Note: the PDK is modified. The flow below ran on ASAP7 with modified .lib files, in which the cells' delays, pin capacitances and power were randomly rescaled. The results are therefore not those of the original ASAP7. The other PDK files (.lef, .gds, wire RC) are unchanged.

### src/rtl/rr_arbiter_8.sv
// rr_arbiter_8 -- eight-way round-robin arbiter with a bounded hold time.
//
// A requester keeps the grant for as long as it keeps requesting. Once it
// has held the grant for MAX_HOLD consecutive cycles and someone else is
// waiting, it is forced to hand over. A new owner is granted at the same
// edge the old one releases, so there is no idle cycle between owners.
// All outputs are registered.
//
// Ports:
//   clk        rising-edge clock
//   rst        asynchronous active-high reset
//   req[7:0]   request vector, bit i = requester i
//   gnt[7:0]   one-hot grant (all zero when no owner)
//   gnt_idx    binary index of the current owner
//   gnt_valid  high while a grant is held
module rr_arbiter_8 #(
  parameter int unsigned MAX_HOLD = 8
) (
  input  logic       clk,
  input  logic       rst,
  input  logic [7:0] req,
  output logic [7:0] gnt,
  output logic [2:0] gnt_idx,
  output logic       gnt_valid
);

  localparam logic [7:0] MaxHold = 8'(MAX_HOLD);

  typedef enum logic {
    IDLE  = 1'b0,
    GRANT = 1'b1
  } state_t;

  state_t     state_q, state_d;
  logic [2:0] ptr_q, ptr_d;
  logic [7:0] hold_cnt_q, hold_cnt_d;
  logic [2:0] idx_q, idx_d;
  logic       valid_q, valid_d;
  logic [7:0] gnt_q, gnt_d;

  logic [7:0] others;
  logic       own_req;
  logic [2:0] win_idle;
  logic [2:0] win_next;

  // First set bit of r, scanning base, base+1, ... modulo 8.
  function automatic logic [2:0] rr_pick(input logic [7:0] r, input logic [2:0] base);
    logic [2:0] pick;
    logic [2:0] cand;
    logic       found;
    pick  = '0;
    found = 1'b0;
    for (int unsigned i = 0; i < 8; i++) begin
      cand = base + 3'(i);
      if (!found && r[cand]) begin
        pick  = cand;
        found = 1'b1;
      end
    end
    return pick;
  endfunction

  always_comb begin
    own_req  = req[idx_q];
    others   = req & ~(8'b1 << idx_q);
    win_idle = rr_pick(req, ptr_q);
    // Handover search starts just past the current owner; only the other
    // requesters are candidates, so the owner never re-wins a forced handover.
    win_next = rr_pick(others, idx_q + 3'd1);
  end

  always_comb begin
    state_d    = state_q;
    ptr_d      = ptr_q;
    hold_cnt_d = hold_cnt_q;
    idx_d      = idx_q;
    valid_d    = valid_q;

    unique case (state_q)
      IDLE: begin
        if (req != '0) begin
          state_d    = GRANT;
          idx_d      = win_idle;
          valid_d    = 1'b1;
          hold_cnt_d = 8'd1;
          ptr_d      = win_idle + 3'd1;
        end
      end
      GRANT: begin
        if (own_req && (hold_cnt_q < MaxHold || others == '0)) begin
          if (hold_cnt_q < MaxHold) begin
            hold_cnt_d = hold_cnt_q + 8'd1;
          end
        end else if (others != '0) begin
          idx_d      = win_next;
          hold_cnt_d = 8'd1;
          ptr_d      = win_next + 3'd1;
        end else begin
          state_d    = IDLE;
          valid_d    = 1'b0;
          hold_cnt_d = '0;
        end
      end
      default: begin
        state_d = IDLE;
        valid_d = 1'b0;
      end
    endcase

    gnt_d = valid_d ? (8'b1 << idx_d) : '0;
  end

  always_ff @(posedge clk or posedge rst) begin
    if (rst) begin
      state_q    <= IDLE;
      ptr_q      <= '0;
      hold_cnt_q <= '0;
      idx_q      <= '0;
      valid_q    <= 1'b0;
      gnt_q      <= '0;
    end else begin
      state_q    <= state_d;
      ptr_q      <= ptr_d;
      hold_cnt_q <= hold_cnt_d;
      idx_q      <= idx_d;
      valid_q    <= valid_d;
      gnt_q      <= gnt_d;
    end
  end

  assign gnt       = gnt_q;
  assign gnt_idx   = idx_q;
  assign gnt_valid = valid_q;

endmodule

### config.mk
export PLATFORM = asap7
export DESIGN_NAME = rr_arbiter_8
export DESIGN_NICKNAME = d
export VERILOG_FILES = /design/src/rtl/rr_arbiter_8.sv
export SDC_FILE = /design/constraint.sdc
export NUM_CORES = 1
export LEC_CHECK = 0
export BUFFER_PORTS_ARGS = -buffer_cell BUFx4_ASAP7_75t_R
export CORE_ASPECT_RATIO = 0.75
export CORE_MARGIN = 2.5
export CORE_UTILIZATION = 28
export CORNER = TC
export CTS_BUF_LIST = BUFx8_ASAP7_75t_R
export DETAILED_ROUTE_END_ITERATION = 10
export HOLD_SLACK_MARGIN = 12.0
export SYNTH_ARGS = -nofsm -noshare
export SYNTH_HDL_FRONTEND = slang
export SYNTH_SLANG_ARGS = --single-unit
export TC_NLDM_LIB_FILES = /design/modified/asap7sc7p5t_AO_RVT_TT_nldm_211120.lib /design/modified/asap7sc7p5t_INVBUF_RVT_TT_nldm_220122.lib /design/modified/asap7sc7p5t_OA_RVT_TT_nldm_211120.lib /design/modified/asap7sc7p5t_SIMPLE_RVT_TT_nldm_211120.lib /design/modified/asap7sc7p5t_SEQ_RVT_TT_nldm_220123.lib
### constraint.sdc
# times in ps, capacitances in fF
create_clock -name clk -period 580 [get_ports clk]
set_input_delay 0 -clock clk [delete_from_list [all_inputs] [get_ports clk]]
set_output_delay 0 -clock clk [all_outputs]
set_load 2 [all_outputs]
### asap7_excerpts/config.mk
# From asap7/config.mk (excerpt)
# The design's config.mk overrides what is set with ?=.
export DONT_USE_CELLS          = *x1p*_ASAP7* *xp*_ASAP7*
export DONT_USE_CELLS          += SDF* ICG*
export IO_PLACER_H             ?= M4
export IO_PLACER_V             ?= M5
export PLACE_DENSITY ?= 0.60
export MIN_ROUTING_LAYER       ?= M2
export MIN_CLK_ROUTING_LAYER   ?= M4
export MAX_ROUTING_LAYER       ?= M7
### asap7_excerpts/tech.lef
# From asap7/lef/asap7_tech_1x_201209.lef (excerpt)
LAYER M1
  TYPE ROUTING ;
  DIRECTION VERTICAL ;
  PITCH 0.036 ;
  WIDTH 0.018 ;
END M1
LAYER M2
  TYPE ROUTING ;
  DIRECTION HORIZONTAL ;
  WIDTH 0.018 ;
  PITCH 0.045 0.036 ;
END M2
LAYER M3
  TYPE ROUTING ;
  DIRECTION VERTICAL ;
  PITCH 0.036 ;
  WIDTH 0.018 ;
END M3
LAYER M4
  TYPE ROUTING ;
  DIRECTION HORIZONTAL ;
  PITCH 0.048 ;
  WIDTH 0.024 ;
END M4
LAYER M5
  TYPE ROUTING ;
  DIRECTION VERTICAL ;
  PITCH 0.048 ;
  WIDTH 0.024 ;
END M5
LAYER M6
  TYPE ROUTING ;
  DIRECTION HORIZONTAL ;
  PITCH 0.064 ;
  WIDTH 0.032 ;
END M6
LAYER M7
  TYPE ROUTING ;
  DIRECTION VERTICAL ;
  PITCH 0.064 ;
  WIDTH 0.032 ;
  TYPE ROUTING ;
  DIRECTION VERTICAL ;
END M7
# From asap7/lef/asap7sc7p5t_28_R_1x_220121a.lef (excerpt)
SITE asap7sc7p5t
  CLASS CORE ;
  SIZE 0.054 BY 0.270 ;
END asap7sc7p5t
### asap7_excerpts/setRC.tcl
# From asap7/setRC.tcl (excerpt)
# kohm/um and fF/um, for estimates until the routed wires are extracted.
set_layer_rc -layer M2 -resistance 4.62311E-02 -capacitance 1.84542E-01
set_layer_rc -layer M3 -resistance 3.63251E-02 -capacitance 1.53955E-01
set_layer_rc -layer M4 -resistance 2.03083E-02 -capacitance 1.89434E-01
set_layer_rc -layer M5 -resistance 1.93005E-02 -capacitance 1.71593E-01
set_layer_rc -layer M6 -resistance 1.18619E-02 -capacitance 1.76146E-01
set_layer_rc -layer M7 -resistance 1.25311E-02 -capacitance 1.47030E-01
set_wire_rc -signal -resistance 3.23151E-02 -capacitance 1.73323E-01
set_wire_rc -clock -resistance 5.13971E-02 -capacitance 1.44549E-01
### asap7_excerpts/modified/cells.lib
/* modified .lib (not the original values) */
/* Excerpt of the modified library that the flow read. It holds, for a selection of cell families,
   the type with the most instances after synthesis of the first run. Some cells of the worst setup
   path after synthesis of the first run are included. Delay tables are given for some arcs of that
   path, cut to the rows and columns near its slews and loads. Of an arc's conditions, only those
   that set its delay on the path are kept. The other tables are samples, cut to their first index
   points. All files have the units and conditions of the first. Other cells, attributes and tables
   are omitted. */
/* /design/modified/asap7sc7p5t_AO_RVT_TT_nldm_211120.lib (modified) */
library (asap7sc7p5t_AO_RVT_TT_nldm_211120) {
  delay_model : table_lookup;
  capacitive_load_unit (1,ff);
  leakage_power_unit : "1pW";
  time_unit : "1ps";
  voltage_unit : "1V";
  input_threshold_pct_fall : 50;
  input_threshold_pct_rise : 50;
  nom_voltage : 0.7;
  output_threshold_pct_fall : 50;
  output_threshold_pct_rise : 50;
  slew_lower_threshold_pct_fall : 10;
  slew_lower_threshold_pct_rise : 10;
  slew_upper_threshold_pct_fall : 90;
  slew_upper_threshold_pct_rise : 90;
  lu_table_template (delay_template_7x7_x1) {
    variable_1 : input_net_transition;
    variable_2 : total_output_net_capacitance;
  }
  cell (AO21x1_ASAP7_75t_R) {
    area : 0.08748;
    leakage_power () {
      value : 80.0798;
    }
    pin (Y) {
      direction : output;
      function : "(A1 * A2) + (B)";
      max_capacitance : 46.08;
    }
    pin (A1) {
      direction : input;
      capacitance : 0.494862;
    }
    pin (A2) {
      direction : input;
      capacitance : 0.507318;
    }
    pin (B) {
      direction : input;
      capacitance : 0.507956;
    }
  }
  cell (AOI221x1_ASAP7_75t_R) {
    area : 0.20412;
    pin (Y) {
      direction : output;
      function : "(!A1 * !B1 * !C) + (!A1 * !B2 * !C) + (!A2 * !B1 * !C) + (!A2 * !B2 * !C)";
      max_capacitance : 46.08;
      timing () {
        related_pin : "A2";
        timing_sense : negative_unate;
        timing_type : combinational;
        when : "(A1 * !B1 * !B2 * !C)";
        cell_fall (delay_template_7x7_x1) {
          index_1 ("5, 10, 20");
          index_2 ("0.72, 1.44, 2.88");
          values ( \
            "13.4945, 17.3031, 24.683", \
            "14.4927, 18.298, 25.6999", \
            "16.5243, 20.3479, 27.7084" \
          );
        }
      }
    }
    pin (A1) {
      direction : input;
      capacitance : 0.785227;
    }
    pin (A2) {
      direction : input;
      capacitance : 0.743561;
    }
    pin (B1) {
      direction : input;
      capacitance : 0.784944;
    }
    pin (B2) {
      direction : input;
      capacitance : 0.748583;
    }
    pin (C) {
      direction : input;
      capacitance : 0.773636;
    }
  }
}
/* /design/modified/asap7sc7p5t_INVBUF_RVT_TT_nldm_220122.lib (modified) */
library (asap7sc7p5t_INVBUF_RVT_TT_nldm_211120) {
  lu_table_template (delay_template_7x7_x1) {
    variable_1 : input_net_transition;
    variable_2 : total_output_net_capacitance;
  }
  cell (BUFx2_ASAP7_75t_R) {
    area : 0.0729;
    leakage_power () {
      value : 87.3126;
    }
    pin (Y) {
      direction : output;
      function : "A";
      max_capacitance : 92.16;
      timing () {
        related_pin : "A";
        timing_sense : positive_unate;
        timing_type : combinational;
        cell_rise (delay_template_7x7_x1) {
          index_1 ("5, 10, 20");
          index_2 ("1.44, 2.88");
          values ( \
            "17.1391, 20.4947", \
            "18.9382, 22.2233", \
            "22.2077, 25.515" \
          );
        }
      }
    }
    pin (A) {
      direction : input;
      capacitance : 0.577021;
    }
  }
  cell (INVx1_ASAP7_75t_R) {
    area : 0.04374;
    leakage_power () {
      value : 26.6026;
    }
    pin (Y) {
      direction : output;
      function : "!A";
      max_capacitance : 46.08;
    }
    pin (A) {
      direction : input;
      capacitance : 0.613729;
    }
  }
  cell (INVx6_ASAP7_75t_R) {
    area : 0.11664;
    pin (Y) {
      direction : output;
      function : "!A";
      max_capacitance : 368.64;
      timing () {
        related_pin : "A";
        timing_sense : negative_unate;
        timing_type : combinational;
        cell_rise (delay_template_7x7_x1) {
          index_1 ("20, 40");
          index_2 ("5.76, 11.52, 23.04");
          values ( \
            "15.863, 21.4703, 31.1841", \
            "21.3028, 29.0519, 40.5694" \
          );
        }
      }
    }
    pin (A) {
      direction : input;
      capacitance : 3.44762;
    }
  }
}
/* /design/modified/asap7sc7p5t_OA_RVT_TT_nldm_211120.lib (modified) */
library (asap7sc7p5t_OA_RVT_TT_nldm_211120) {
  lu_table_template (delay_template_7x7_x1) {
    variable_1 : input_net_transition;
    variable_2 : total_output_net_capacitance;
  }
  power_lut_template (power_template_7x7_x1) {
    variable_1 : input_transition_time;
    variable_2 : total_output_net_capacitance;
  }
  cell (OA211x2_ASAP7_75t_R) {
    area : 0.11664;
    leakage_power () {
      value : 102.99;
    }
    pin (Y) {
      direction : output;
      function : "(A1 * B * C) + (A2 * B * C)";
      max_capacitance : 92.16;
      internal_power () {
        related_pin : "C";
        when : "(!A1 * A2 * B)";
        rise_power (power_template_7x7_x1) {
          index_1 ("5, 10, 20");
          index_2 ("1.44, 2.88");
          values ( \
            "0.218941, 0.226133", \
            "0.216648, 0.224002", \
            "0.215015, 0.221804" \
          );
        }
      }
    }
    pin (A1) {
      direction : input;
      capacitance : 0.502735;
    }
    pin (A2) {
      direction : input;
      capacitance : 0.532415;
    }
    pin (B) {
      direction : input;
      capacitance : 0.405626;
    }
    pin (C) {
      direction : input;
      capacitance : 0.416588;
    }
  }
  cell (OA33x2_ASAP7_75t_R) {
    area : 0.1458;
    pin (Y) {
      direction : output;
      function : "(A1 * B1) + (A1 * B2) + (A1 * B3) + (A2 * B1) + (A2 * B2) + (A2 * B3) + (A3 * B1) + (A3 * B2) + (A3 * B3)";
      max_capacitance : 92.16;
      timing () {
        related_pin : "B1";
        timing_sense : positive_unate;
        timing_type : combinational;
        when : "(A1 * !A2 * !A3 * !B2 * !B3)";
        cell_fall (delay_template_7x7_x1) {
          index_1 ("10, 20, 40");
          index_2 ("1.44, 2.88, 5.76");
          values ( \
            "30.7326, 34.4846, 40.3026", \
            "32.1957, 35.9422, 41.7536", \
            "35.119, 38.8575, 44.6679" \
          );
        }
      }
    }
    pin (A1) {
      direction : input;
      capacitance : 0.531226;
    }
    pin (A2) {
      direction : input;
      capacitance : 0.500405;
    }
    pin (A3) {
      direction : input;
      capacitance : 0.566954;
    }
    pin (B1) {
      direction : input;
      capacitance : 0.565328;
    }
    pin (B2) {
      direction : input;
      capacitance : 0.545361;
    }
    pin (B3) {
      direction : input;
      capacitance : 0.60262;
    }
  }
}
/* /design/modified/asap7sc7p5t_SIMPLE_RVT_TT_nldm_211120.lib (modified) */
library (asap7sc7p5t_SIMPLE_RVT_TT_nldm_211120) {
  lu_table_template (delay_template_7x7_x1) {
    variable_1 : input_net_transition;
    variable_2 : total_output_net_capacitance;
  }
  power_lut_template (power_template_7x7_x1) {
    variable_1 : input_transition_time;
    variable_2 : total_output_net_capacitance;
  }
  cell (AND2x2_ASAP7_75t_R) {
    area : 0.08748;
    leakage_power () {
      value : 98.8588;
    }
    pin (Y) {
      direction : output;
      function : "(A * B)";
      max_capacitance : 92.16;
    }
    pin (A) {
      direction : input;
      capacitance : 0.454326;
    }
    pin (B) {
      direction : input;
      capacitance : 0.494743;
    }
  }
  cell (AND3x2_ASAP7_75t_R) {
    area : 0.10206;
    pin (Y) {
      direction : output;
      function : "(A * B * C)";
      max_capacitance : 92.16;
      timing () {
        related_pin : "C";
        timing_sense : positive_unate;
        timing_type : combinational;
        cell_rise (delay_template_7x7_x1) {
          index_1 ("20, 40");
          index_2 ("2.88, 5.76");
          values ( \
            "38.9953, 46.7304", \
            "42.5461, 50.2948" \
          );
        }
      }
    }
    pin (A) {
      direction : input;
      capacitance : 0.555031;
    }
    pin (B) {
      direction : input;
      capacitance : 0.517757;
    }
    pin (C) {
      direction : input;
      capacitance : 0.549067;
    }
  }
  cell (MAJx2_ASAP7_75t_R) {
    area : 0.13122;
    leakage_power () {
      value : 117.985;
    }
    pin (Y) {
      direction : output;
      function : "(A * B) + (A * C) + (B * C)";
      max_capacitance : 92.16;
      timing () {
        related_pin : "A";
        timing_sense : positive_unate;
        timing_type : combinational;
        cell_rise (delay_template_7x7_x1) {
          index_1 ("5, 10, 20");
          index_2 ("1.44, 2.88");
          values ( \
            "16.791, 19.7705", \
            "17.934, 20.9076", \
            "20.4403, 23.4023" \
          );
        }
      }
    }
    pin (A) {
      direction : input;
      capacitance : 0.729094;
    }
    pin (B) {
      direction : input;
      capacitance : 1.37581;
    }
    pin (C) {
      direction : input;
      capacitance : 1.16999;
    }
  }
  cell (NAND2x1_ASAP7_75t_R) {
    area : 0.08748;
    leakage_power () {
      value : 78.4625;
    }
    pin (Y) {
      direction : output;
      function : "(!A) + (!B)";
      max_capacitance : 46.08;
      timing () {
        related_pin : "A";
        timing_sense : negative_unate;
        timing_type : combinational;
        cell_rise (delay_template_7x7_x1) {
          index_1 ("5, 10, 20");
          index_2 ("0.72, 1.44");
          values ( \
            "7.05643, 9.07208", \
            "8.2229, 10.3047", \
            "10.7105, 12.7531" \
          );
        }
      }
      internal_power () {
        related_pin : "B";
        rise_power (power_template_7x7_x1) {
          index_1 ("5, 10, 20");
          index_2 ("0.72, 1.44");
          values ( \
            "0.232674, 0.24193", \
            "0.22352, 0.230772", \
            "0.214465, 0.219983" \
          );
        }
      }
    }
    pin (A) {
      direction : input;
      capacitance : 1.15851;
    }
    pin (B) {
      direction : input;
      capacitance : 1.15869;
    }
  }
  cell (NOR2x1_ASAP7_75t_R) {
    area : 0.08748;
    leakage_power () {
      value : 67.2915;
    }
    pin (Y) {
      direction : output;
      function : "(!A * !B)";
      max_capacitance : 46.08;
      timing () {
        related_pin : "A";
        timing_sense : negative_unate;
        timing_type : combinational;
        cell_rise (delay_template_7x7_x1) {
          index_1 ("5, 10");
          index_2 ("0.72, 1.44");
          values ( \
            "8.16661, 10.6354", \
            "9.48967, 11.9779" \
          );
        }
      }
    }
    pin (A) {
      direction : input;
      capacitance : 1.07146;
    }
    pin (B) {
      direction : input;
      capacitance : 1.08838;
    }
  }
  cell (OR3x1_ASAP7_75t_R) {
    area : 0.08748;
    leakage_power () {
      value : 85.9443;
    }
    pin (Y) {
      direction : output;
      function : "(A) + (B) + (C)";
      max_capacitance : 46.08;
      timing () {
        related_pin : "A";
        timing_sense : positive_unate;
        timing_type : combinational;
        cell_rise (delay_template_7x7_x1) {
          index_1 ("10, 20");
          index_2 ("0.72, 1.44, 2.88");
          values ( \
            "14.6808, 17.6742, 23.3826", \
            "17.4983, 20.499, 26.2136" \
          );
        }
      }
    }
    pin (A) {
      direction : input;
      capacitance : 0.556018;
    }
    pin (B) {
      direction : input;
      capacitance : 0.519878;
    }
    pin (C) {
      direction : input;
      capacitance : 0.520147;
    }
  }
  cell (TIEHIx1_ASAP7_75t_R) {
    area : 0.04374;
    leakage_power () {
      value : 0.675161;
    }
    pin (H) {
      direction : output;
      function : "1";
    }
  }
  cell (XNOR2x2_ASAP7_75t_R) {
    area : 0.16038;
    leakage_power () {
      value : 144.288;
    }
    pin (Y) {
      direction : output;
      function : "(A * B) + (!A * !B)";
      max_capacitance : 92.16;
      timing () {
        related_pin : "A";
        timing_sense : positive_unate;
        timing_type : combinational;
        when : "B";
        cell_rise (delay_template_7x7_x1) {
          index_1 ("20, 40, 80");
          index_2 ("1.44, 2.88");
          values ( \
            "29.1722, 33.4186", \
            "34.0051, 38.2938", \
            "41.1318, 45.5517" \
          );
        }
      }
    }
    pin (A) {
      direction : input;
      capacitance : 0.894843;
    }
    pin (B) {
      direction : input;
      capacitance : 0.86512;
    }
  }
}
/* /design/modified/asap7sc7p5t_SEQ_RVT_TT_nldm_220123.lib (modified) */
library (asap7sc7p5t_SEQ_RVT_TT_nldm_220123) {
  lu_table_template (delay_template_7x7) {
    variable_1 : input_net_transition;
    variable_2 : total_output_net_capacitance;
  }
  power_lut_template (passive_power_template_7x1) {
    variable_1 : input_transition_time;
  }
  cell (DFFASRHQNx1_ASAP7_75t_R) {
    area : 0.37908;
    leakage_power () {
      value : 126.964;
    }
    pin (QN) {
      direction : output;
      function : "IQN";
      max_capacitance : 46.08;
      timing () {
        related_pin : "CLK";
        timing_sense : non_unate;
        timing_type : rising_edge;
        cell_fall (delay_template_7x7) {
          index_1 ("5, 10");
          index_2 ("2.88, 5.76");
          values ( \
            "71.9212, 86.2905", \
            "73.7716, 88.1407" \
          );
        }
      }
    }
    pin (CLK) {
      direction : input;
      capacitance : 0.546221;
      internal_power () {
        when : "(!D * !RESETN * !SETN * !QN)";
        rise_power (passive_power_template_7x1) {
          index_1 ("5, 10");
          values ( \
            "0.445913, 0.44106" \
          );
        }
      }
    }
    pin (D) {
      direction : input;
      capacitance : 0.662781;
    }
    pin (RESETN) {
      direction : input;
      capacitance : 0.872952;
    }
    pin (SETN) {
      direction : input;
      capacitance : 1.27375;
    }
    ff (IQN,IQNN) {
      clear : "!SETN";
      clocked_on : "CLK";
      next_state : "!D";
      preset : "!RESETN";
    }
  }
}
(results with the modified .lib)
Word-level counts from Yosys, hierarchy flattened

Cells that the tools add are included.

Add/subtract/negate cells: 18
$lt $le $gt $ge: 18
Eq/ne operators: 4
Shifts and indexed selects: 2
Multiplexer cells: 86
Bitwise operators: 3
Reductions and logical operators: 35

Operators with widths:

| operator            | count |
|---|---|
| $lt 3x4->1 const B  | 17 |
| $mux 3              | 22 |
| $bmux 1 s3          | 17 |
| $mux 1              | 38 |
| $mux 8              | 4 |
| $add 3x3->3 const B | 8 |
| $pmux 8 s2          | 1 |
| $reduce_bool 8->1   | 2 |
| $shl 1x3->8 const A | 2 |
| $add 3x1->3 const B | 5 |
| $logic_and 1x1->1   | 15 |
| $logic_not 1->1     | 14 |
| $add 3x2->3 const B | 4 |
| $pmux 3 s2          | 2 |
| $add 8x1->8 const B | 1 |
| $and 8x8->8         | 1 |
| $logic_not 8->1     | 1 |
| $lt 8x4->1 const B  | 1 |
| $not 8->8           | 1 |
| $ne 2x2->1 const B  | 2 |
| $pmux 1 s2          | 2 |
| $ne 3x3->1 const B  | 1 |
| $reduce_and 3->1    | 1 |
| $ne 2x1->1 const B  | 1 |
| other kinds (3)     | 3 |

Flip-flop bits (word level): 24
Input port bits: 10
Output and inout bits: 12

Logic depth before layout (Yosys ltp)

Gate-level depths: netlist of the first run.

Depth after elaboration: 32
Mapped depth: 13
Gate-level depth less buffers: 10

Worst setup path after synthesis of the first run

OpenSTA, ideal clock, no wires.

Path kind: reg-to-reg
Start point: register ptr_q[2]
End point: register gnt_q[2] (netlist: gnt[2])
Setup time: 22.9 ps
Data arrival time: 400.8 ps
Data required time: 557.1 ps
Path slack: 156.3 ps
Stages on the path, launching flop included: 11
Path through: DFFASRHQNx1 > INVx1 > XNOR2x2 > OR3x1 > AND4x1 > AND3x2 > AO221x1 > AOI221x1 > OA33x2 > INVx6 > AND3x2

Longest elaborated chain between the ends: 28

Ends and longest elaborated chain:

| what                                                                 | line | RTL |
|---|---|---|
| start, declared                                                      | 35   | `logic [2:0] ptr_q, ptr_d;` |
| start signal, assigned                                               | 123  | `ptr_q <= ptr_d;` |
| parallel branches: the longest is 23 deep, another holds $add 3x1->3 | --   |  |
| $mux 3 (*)                                                           | 55   | `if (!found && r[cand]) begin` |
| $mux 3 (*)                                                           | 81   | `if (req != '0) begin` |
| $pmux 3 s2 (*)                                                       | 79   | `unique case (state_q)` |
| via idx_d[1]                                                         | 37   | `logic [2:0] idx_q, idx_d;` |
| $shl 1x3->8 (*)                                                      | 110  | `gnt_d = valid_d ? (8'b1 << idx_d) : '0;` |
| $mux 8 (*)                                                           | 110  |  |
| via gnt_d[2]                                                         | 39   | `logic [7:0] gnt_q, gnt_d;` |
| end signal, assigned                                                 | 127  | `gnt_q <= gnt_d;` |
| end, declared                                                        | 39   |  |

Mark *: on every way through the listed nets, which the timed path passes. The select of a mux whose other input is x is not followed.
A chain may end at the register's enable or synchronous reset.

Worst setup path in the final report of the first run

Start point: register idx_q[0] (netlist: gnt_idx[0])
End point: register hold_cnt_q[7]

Longest elaborated chain between the ends: 8

Ends and longest elaborated chain:

| what                                                  | line | RTL |
|---|---|---|
| start, declared                                       | 37   |  |
| start signal, assigned                                | 125  | `idx_q <= idx_d;` |
| $shl 1x3->8                                           | 65   | `others = req & ~(8'b1 << idx_q);` |
| $not 8->8                                             | 65   |  |
| $and 8x8->8                                           | 65   |  |
| $logic_not 8->1                                       | 90   | `if (own_req && (hold_cnt_q < MaxHold \|\| others == '0)) begin` |
| $logic_or 1x1->1                                      | 90   |  |
| $logic_and 1x1->1 (*)                                 | 90   |  |
| $mux 8 / $ne 3x3->1 (equally long branches)           | --   |  |
| $pmux 8 s2 / $reduce_and 2->1 (equally long branches) | --   |  |
| end signal, assigned                                  | 124  | `hold_cnt_q <= hold_cnt_d;` |
| end, declared                                         | 36   | `logic [7:0] hold_cnt_q, hold_cnt_d;` |

Every way passes the cells marked *; elsewhere a longest branch is shown, timed or not. The select of a mux whose other input is x is not followed.

The excerpt's cells in the synthesized netlist of the first run

Cells by type:

| cell type        | count | area of all instances (um^2) |
|---|---|---|
| OA211x2          | 35    | 4.082 |
| NAND2x1          | 31    | 2.712 |
| INVx1            | 29    | 1.268 |
| DFFASRHQNx1      | 24    | 9.098 |
| AND2x2           | 23    | 2.012 |
| OR3x1            | 19    | 1.662 |
| AO21x1           | 18    | 1.575 |
| BUFx2            | 10    | 0.729 |
| AND3x2           | 8     | 0.816 |
| NOR2x1           | 8     | 0.700 |
| AOI221x1         | 7     | 1.429 |
| XNOR2x2          | 7     | 1.123 |
| OA33x2           | 2     | 0.292 |
| MAJx2            | 1     | 0.131 |
| INVx6            | 1     | 0.117 |
| TIEHIx1          | 1     | 0.044 |
| other types (32) | 126   | 16.330 |
| all cells        | 350   | 44.119 |

Cell delays on the worst setup path before layout of the first run

OpenSTA, ideal clock, no wires.

Path kind: reg-to-reg
Launch clock arrival: 0.0 ps

Arcs:

| cell type   | arc       | edges        | input transition (ps) | load (fF) | arc delay (ps) |
|---|---|---|---|---|---|
| DFFASRHQNx1 | CLK -> QN | rise -> fall | 0.0                   | 3.99      | 75.6 |
| INVx1       | A -> Y    | fall -> rise | 48.4                  | 4.16      | 45.0 |
| XNOR2x2     | A -> Y    | rise -> rise | 57.5                  | 1.11      | 36.1 |
| OR3x1       | A -> Y    | rise -> rise | 13.6                  | 2.17      | 21.6 |
| AND4x1      | B -> Y    | rise -> rise | 21.7                  | 2.50      | 45.0 |
| AND3x2      | C -> Y    | rise -> rise | 32.9                  | 4.44      | 45.5 |
| AO221x1     | A1 -> Y   | rise -> rise | 30.4                  | 1.12      | 31.5 |
| AOI221x1    | A2 -> Y   | rise -> fall | 14.9                  | 0.57      | 14.7 |
| OA33x2      | B1 -> Y   | fall -> fall | 21.4                  | 5.67      | 41.8 |
| INVx6       | A -> Y    | fall -> rise | 25.2                  | 2.88      | 14.2 |
| AND3x2      | A -> Y    | rise -> rise | 14.4                  | 0.66      | 29.9 |

Data arrival time: 400.8 ps
Data required time: 557.1 ps
Path slack: 156.3 ps

(results with the modified .lib)
==> summary.md, run 1 <==
| Metric | Value |
|---|---|
| Worst-skew pair later-pin latency | `48 ps` |
| N_diodes | `0` |
| Post-CTS Setup Bufs | `0` |
| Yosys warns | `1` |
| Via count | `3574` |
| Startpoint types | `register` |
| DP HPWL | `826 um` |
| WP data required | `610 ps` |
| Die Area | `309 sq um` |
| Clk buf depth | `2` |
| Residual DRC | `0` |
| Async set or reset register ratio after synthesis | `100%` |
| Synth Flop Type | `DFFASRHQNx1` |
| Routed Antenna Nets | `0` |
| # IOs | `22` |
| Die Span X | `19.5 um` |
| Max-slew violations | `0` |
| H-tree depth reported by CTS | `1` |
| Total negative slack | `0 ps` |
| Minimum clock period | `492 ps` |
| Worst R2R End | `hold_cnt_q[7]$_DFFE_PP0P_` |
| Pin count of the biggest net entering global routing | `26` |
| Status | `finished clean` |
| R2R cell count | `10` |
| First-pass GRT wire length | `1570 um` |
| # port buffers | `21` |
| Core Util, Final | `32.3%` |
| Max_slew headroom | `63.2%` |
| WP data arrival | `521 ps` |
| Yosys reg bits | `24` |
| Setup repair after global routing missed its margin | `no` |
| CTS clk-pin slew, worst paths | `20 ps` |
| Final clock skew | `2.89 ps` |
| CTS root buf | `BUFx8` |
| CTS Buf Count | `3` |
| Syn Std Cell Area | `44.1 sq um` |
| Syn Area/Cell | `0.126 sq um` |
| GP Congestion | `0.558` |
| DR WL/cell | `2.16 um` |
| Tcrit/Tclk final | `84.8%` |
| Placement Setup Slack | `94.8 ps` |
| Final wirelength | `1010 um` |
| Core area | `152 sq um` |
| Setup WS post-layout | `88.3 ps` |
| Vias/cell | `7.64` |
| Max Fanout on Critical Path | `25` |
| Library cells used by synthesis | `48` |
| Site Rows | `39` |
| Final Hold Fails | `0` |
| Initial DRT Pass Iterations | `2` |
| Worst R2R Start | `gnt_idx[0]$_DFF_PP0_` |
| Synth-to-Final Area Change | `11.3%` |
| Die Span Y | `15.9 um` |
| Initial Util | `29.1%` |
| R2r setup slk | `88 ps` |
| 1st-iter DRT viols | `94` |
| Total Nets Final | `401` |
| CTS tree | `done` |
| Fmax | `2.03 GHz` |
| Clk sinks | `24` |
| Crit path kind | `register to register` |
| Synth Instances | `350` |
| Vias in the first global route | `3048` |
| CP Capture Type | `register` |
| Global route overflow | `0` |
| Worst-Margin Slew | `118 ps` |
| Fraction of layout cells with a size suffix above 1 | `39.7%` |
| Worst Hold Class | `input port to asynchronous set/reset pin` |
| Max cap viols | `0` |
| Sequential cell area fraction in the yosys report | `20.6%` |
| Worst hold margin | `26.8 ps` |
| Gr usage total | `3.80%` |
| Setup Viol. Count Final | `0` |
==> worst max-delay path, stage by stage (launching register included) <==
cell	delay [ps]
DFFASRHQNx1	61
BUFx3	44
INVx2	46
AO21x1	44
AOI22x1	25
AND4x2	54
AND4x2	73
AO211x2	46
OR5x1	26
XOR2x2	25
AND2x2	21
==> through the flow <==
| step | area [sq um] | cells |
|---|---|---|
| 2_1_floorplan | 45.1 | 373 |
| 3_3_place_gp | 48.3 | 462 |
| 3_5_place_dp | 48.3 | 462 |
| 4_1_cts | 49.1 | 468 |
| 5_1_grt | 49.1 | 468 |
| 6_report | 49.1 | 468 |
==> synthesized netlist by cell type (all sizes together) (6+ instances only) <==
master	n	area, sq um
INV	35	1.71
OA211	35	4.08
NAND2	31	2.71
AND2	27	2.60
DFFASRHQN	24	9.10
OR3	20	1.76
AO21	19	1.68
BUF	19	1.98
AND3	16	1.52
OA21	12	1.22
OAI21	12	1.40
AND4	10	1.05
XNOR2	10	1.65
AO221	9	1.31
AOI21	9	1.05
NOR2	9	0.846
AOI221	7	1.43
AO211	6	1.40
AO22	6	0.787
==> state kept, by name, indices dropped and copies added, names as in the netlist <==
register    count
gnt             8
hold_cnt_q      8
gnt_idx         3
ptr_q           3
gnt_valid       1
state_q         1
==> what timing repair did <==
action,4_1_cts,5_1_grt
endpoints found under the hold margin,24,0
resized for setup,0,0
hold buffers,2,0
==> worst max-delay path by stage <==
stage / from / to
detailed placement: gnt_idx[0]$_DFF_PP0_ / hold_cnt_q[7]$_DFFE_PP0P_
global route: gnt_idx[0]$_DFF_PP0_ / hold_cnt_q[7]$_DFFE_PP0P_
floorplan: ptr_q[2]$_DFFE_PP0P_ / gnt[2]$_DFF_PP0_
CTS: gnt_idx[0]$_DFF_PP0_ / hold_cnt_q[7]$_DFFE_PP0P_
global placement: gnt_idx[1]$_DFF_PP0_ / gnt[4]$_DFF_PP0_
finish: gnt_idx[0]$_DFF_PP0_ / hold_cnt_q[7]$_DFFE_PP0P_
==> cell families (layout without fill, tap and decap cells) <==
group	count (synthesis)	in the layout	synth area share, %
buf+inv	54	71	8.36
flops	24	24	20.6
compound gates	132	132	38.9
xor+xnor	12	12	4.46
other cells	1	24	0.0991
simple gates	126	126	27.3
fa+ha+maj	1	1	0.297
==> per-layer routing <==
| layer | up-vias | wire length [um] | track usage, % | part of all wire, % |
|---|---|---|---|---|
| M7 | - | 0 | 0 | 0 |
| M5 | 0 | 3 | 0.277 | 0.30 |
| M3 | 236 | 441 | 6.55 | 44 |
| M6 | 0 | 0 | 0 | 0 |
| M2 | 1976 | 433 | 9.83 | 43 |
| M1 | 1356 | - | - | - |
| M4 | 6 | 132 | 1.80 | 13 |
==> cell usage in the layout, fill, tap and decap left out, drive strengths merged <==
cell type and instances:
AND2 27, OA211 35, NAND2 31, AND4 10, OR2 4, TIEHI 24, OR3 20, NOR2 9
XNOR2 10, OR5 1, OAI21 12, BUF 35, AND5 2, DFFASRHQN 24, AO31 3, AOI22 5
XOR2 2, AO21 19, OR4 2, NOR3 1, AOI21 9, AO221 9, AOI221 7, AO211 6
AO22 6, OAI22 1, MAJ 1, AOI211 3, AO32 2, OA222 1, AND3 16, OA33 2
OA21 12, NAND3 3, INV 36
==> cell type report <==
type,count,area [sq um]
repair buffers,32,3.08
flip-flops and latches,24,9.10
fillers,704,103
well taps,78,2.27
tie cells,24,1.05
clock buffers,3,0.525
clock inverters,1,0.0875
multi-input cells,271,31.3
inverters,35,1.71
Power of run 1 is not shown: default switching activity piles up to over one toggle a cycle in this logic, so the estimate is an artifact.
==> inputs of run 2 (changes only) <==
--- a/config.mk
+++ b/config.mk
@@ -5,6 +5,7 @@
 export SDC_FILE = /design/constraint.sdc
 export NUM_CORES = 1
 export LEC_CHECK = 0
+export ABC_AREA = 1
 export BUFFER_PORTS_ARGS = -buffer_cell BUFx4_ASAP7_75t_R
 export CORE_ASPECT_RATIO = 0.75
 export CORE_MARGIN = 2.5
==> constraint.sdc (replaced) <==
# times in ps, capacitances in fF
create_clock -name clk -period 420 [get_ports clk]
set_input_delay 0 -clock clk [delete_from_list [all_inputs] [get_ports clk]]
set_output_delay 0 -clock clk [all_outputs]
set_load 2 [all_outputs]
(results with the modified .lib)
==> run 2 against run 1 <==
Critical path depth grew 7. Flip-flop and latch count is the same. Final cell count grew 24%. Worst setup slack lost 79 ps. Die area grew 7.2%. Global-route usage shrank 0.29 points. Cell area grew 19%. Via count grew 0.70%. Synthesized cell count grew 17%.
==> summary.md, run 2 <==
| Metric | Value |
|---|---|
| Status | `finished clean` |
| Yosys warns | `1` |
| Placed cells | `550` |
| Routed Antenna Nets | `0` |
| CTS clk-pin slew, worst paths | `19 ps` |
| Vias/cell | `6.21` |
| Fin cells | `580` |
| Startpoint types | `register` |
| Max-slew violations | `0` |
| Fraction of layout cells with a size suffix above 1 | `29.9%` |
| CP Buf/Inv Count | `5` |
| Synth-to-Final Area Change | `20.1%` |
| Max_slew headroom | `73.5%` |
| Syn Area/Cell | `0.118 sq um` |
| Core area | `167 sq um` |
| R2R cell count | `17` |
| DR WL/cell | `1.73 um` |
| Biggest area consumer among synthesized cells | `NAND2x1` |
| CP Capture Type | `register` |
| Residual DRC | `0` |
| Tcrit/Tclk final | `97.8%` |
| Clk sinks | `24` |
| H-tree depth reported by CTS | `1` |
| Crit path kind | `register to register` |
| Fill cells | `782` |
| Pin count of the biggest net entering global routing | `25` |
| Max Fanout on Critical Path | `6` |
| Top-area cell type share of the netlist area | `19.6%` |
| Syn Std Cell Area | `48.6 sq um` |
| Die Area | `332 sq um` |
| Slowest CP cell | `DFFASRHQNx1` |
| M3 Use GR | `6.28%` |
| Worst-Margin Slew | `84.9 ps` |
| Max stage delay on crit path | `67 ps` |
| Gr busiest metal | `M2` |
| Site Rows | `41` |
| Worst Hold Class | `input port to asynchronous set/reset pin` |
| Largest delay contributor family on the critical path | `simple AND/OR/NAND/NOR gates` |
| Final wirelength | `1000 um` |
| Initial DRT Pass Iterations | `3` |
| Worst-skew pair later-pin latency | `47 ps` |
| Leading cell type in the layout, fill and taps excluded | `NAND2x1` |
| Final Hold Fails | `0` |
| Async set or reset register ratio after synthesis | `100%` |
| CTS tree | `done` |
| Global Route M2 Usage | `9.44%` |
| Setup Viol. Count Final | `0` |
| Worst R2R End | `gnt[0]$_DFF_PP0_` |
| 1st-iter DRT viols | `34` |
| Initial Util | `29.0%` |
| WP data required | `449 ps` |
| Worst hold margin | `21.7 ps` |
| Max cap viols | `0` |
| Critical Path, Cell by Cell | `BUFx10 > BUFx12f > BUFx3 > OAI21x1 > INVx1 > OA21x2 > NAND2x1 > NAND2x2 > NAND3x2 > NOR2x2 > NAND3x1 > NAND3x1 > NAND2x1 > OAI21x1 > AOI21x1 > INVx4 > NOR3x1` |
| Yosys reg bits | `24` |
| Cell with the most instances after synthesis | `NAND2x1` |
| Library cells used by synthesis | `32` |
| CTS root buf | `BUFx8` |
| Global route overflow | `0` |
| GR Layer Usage M4 | `0.864%` |
| Sequential cell area fraction in the yosys report | `18.7%` |
| Total Nets Final | `509` |
| Via count | `3599` |
| Setup repair after global routing missed its margin | `yes` |
| Most frequent cells in the layout | `105 x NAND2x1, 43 x INVx1, 43 x OAI21x1` |
| Multi-input logic area | `34.7 sq um` |
| Final clock skew | `2.85 ps` |
| Synth Flop Type | `DFFASRHQNx1` |
| Top post-synthesis cells by area | `NAND2x1 20%, DFFASRHQNx1 19%, OAI21x1 10%` |
| Commonest cells in the netlist | `109 x NAND2x1, 44 x INVx1, 43 x OAI21x1, 38 x NOR2x1, 32 x AOI21x1` |
| Worst R2R Start | `gnt_idx[0]$_DFF_PP0_` |
| N_diodes | `0` |
| Clk buf depth | `2` |
| Vias in the first global route | `3151` |
| Die Span X | `20.2 um` |
| CTS Buf Count | `3` |
| DP HPWL | `832 um` |
| Minimum clock period | `411 ps` |
| R2r setup slk | `9 ps` |
| First-pass GRT wire length | `1570 um` |
| # IOs | `22` |
| Synth Instances | `411` |
| # port buffers | `21` |
| Gr usage total | `3.51%` |
| Storage cell area | `9.10 sq um` |
| Fmax | `2.44 GHz` |
| WP data arrival | `440 ps` |
| GP Congestion | `0.545` |
| Die Span Y | `16.4 um` |
==> run 2: changes by cell type after synthesis, moves of 9 or more <==
cell     delta
AND2x2     -18
AO21x1     -10
AO221x1     -9
AOI21x1    +23
BUFx2      -10
INVx1      +15
NAND2x1    +78
NAND2x2    +17
NAND3x1    +12
NOR2x1     +30
OA211x2    -35
OAI21x1    +31
OR3x1      -14
==> run 2: final cells by class <==
type | count | share of cell area, %
sequential | 24 | 15.6
timing repair buffer | 69 | 12.2
tie | 24 | 1.80
tap | 82 | 4.10
clock buffer | 3 | 0.899
inverter | 58 | 5.67
timing repair inverter | 1 | 0.200
multi-input combinational | 318 | 59.4
clock inverter | 1 | 0.150
==> run 2: metal layers <==
layer  vias up  wire, um
M7           -         0
M6           0         0
M5           0        16
M4          13        73
M3         156       443
M2        1979       471
M1        1451         -
==> run 2: kinds of logic after synthesis <==
group | count (synthesis) | synth area share, %
XOR/XNOR | 8 | 2.64
AND/OR/NAND/NOR | 205 | 43.5
flip-flops | 24 | 18.7
adder cells (fa/ha/maj) | 1 | 0.270
buffers and inverters | 68 | 10.3
AO/OA/AOI/OAI | 104 | 24.5
other | 1 | 0.0900
==> run 2: timing repair <==
item / CTS / global route
setup buffers: 1 / 21
setup endpoints to repair: 1 / 17
hold buffers: 2 / 0
gates resized for setup: 1 / 9
cloned: 0 / 2
endpoints found under the hold margin: 24 / 0
pin swaps: 0 / 8
==> run 2: worst register-to-register path: stages, from the launching register on <==
cell and delay (ps):
DFFASRHQNx1 67, BUFx10 35, BUFx12f 29, BUFx3 18, OAI21x1 14, INVx1 21
OA21x2 24, NAND2x1 13, NAND2x2 12, NAND3x2 17, NOR2x2 21, NAND3x1 24
NAND3x1 15, NAND2x1 10, OAI21x1 8, AOI21x1 26, INVx4 24, NOR3x1 15
==> run 2: worst max-delay path by stage <==
stage	startpoint	endpoint	slack, ps	cells past startpoint
floorplan	gnt_idx[1]$_DFF_PP0_	hold_cnt_q[2]$_DFFE_PP0P_	18	17
global placement	gnt_idx[0]$_DFF_PP0_	hold_cnt_q[2]$_DFFE_PP0P_	-0.4	17
detailed placement	gnt_idx[0]$_DFF_PP0_	hold_cnt_q[2]$_DFFE_PP0P_	-3	17
CTS	gnt_idx[0]$_DFF_PP0_	hold_cnt_q[1]$_DFFE_PP0P_	4	17
global route	gnt_idx[0]$_DFF_PP0_	hold_cnt_q[1]$_DFFE_PP0P_	-1	17
finish	gnt_idx[0]$_DFF_PP0_	gnt[0]$_DFF_PP0_	9	17
==> run 2: stage by stage <==
stage	worst slack [ps]	utilization (%)	cell area [sq um]	setup TNS, ps
2_1_floorplan	17.8	-	49.6	0
3_3_place_gp	-0.402	32.7	54.7	-0.402
3_5_place_dp	-2.62	32.7	54.7	-2.62
4_1_cts	3.57	33.3	55.8	0
5_1_grt	-1.09	34.9	58.4	-3.22
6_report	9.39	34.9	58.4	0
Power of run 2 is left out for the same reason.
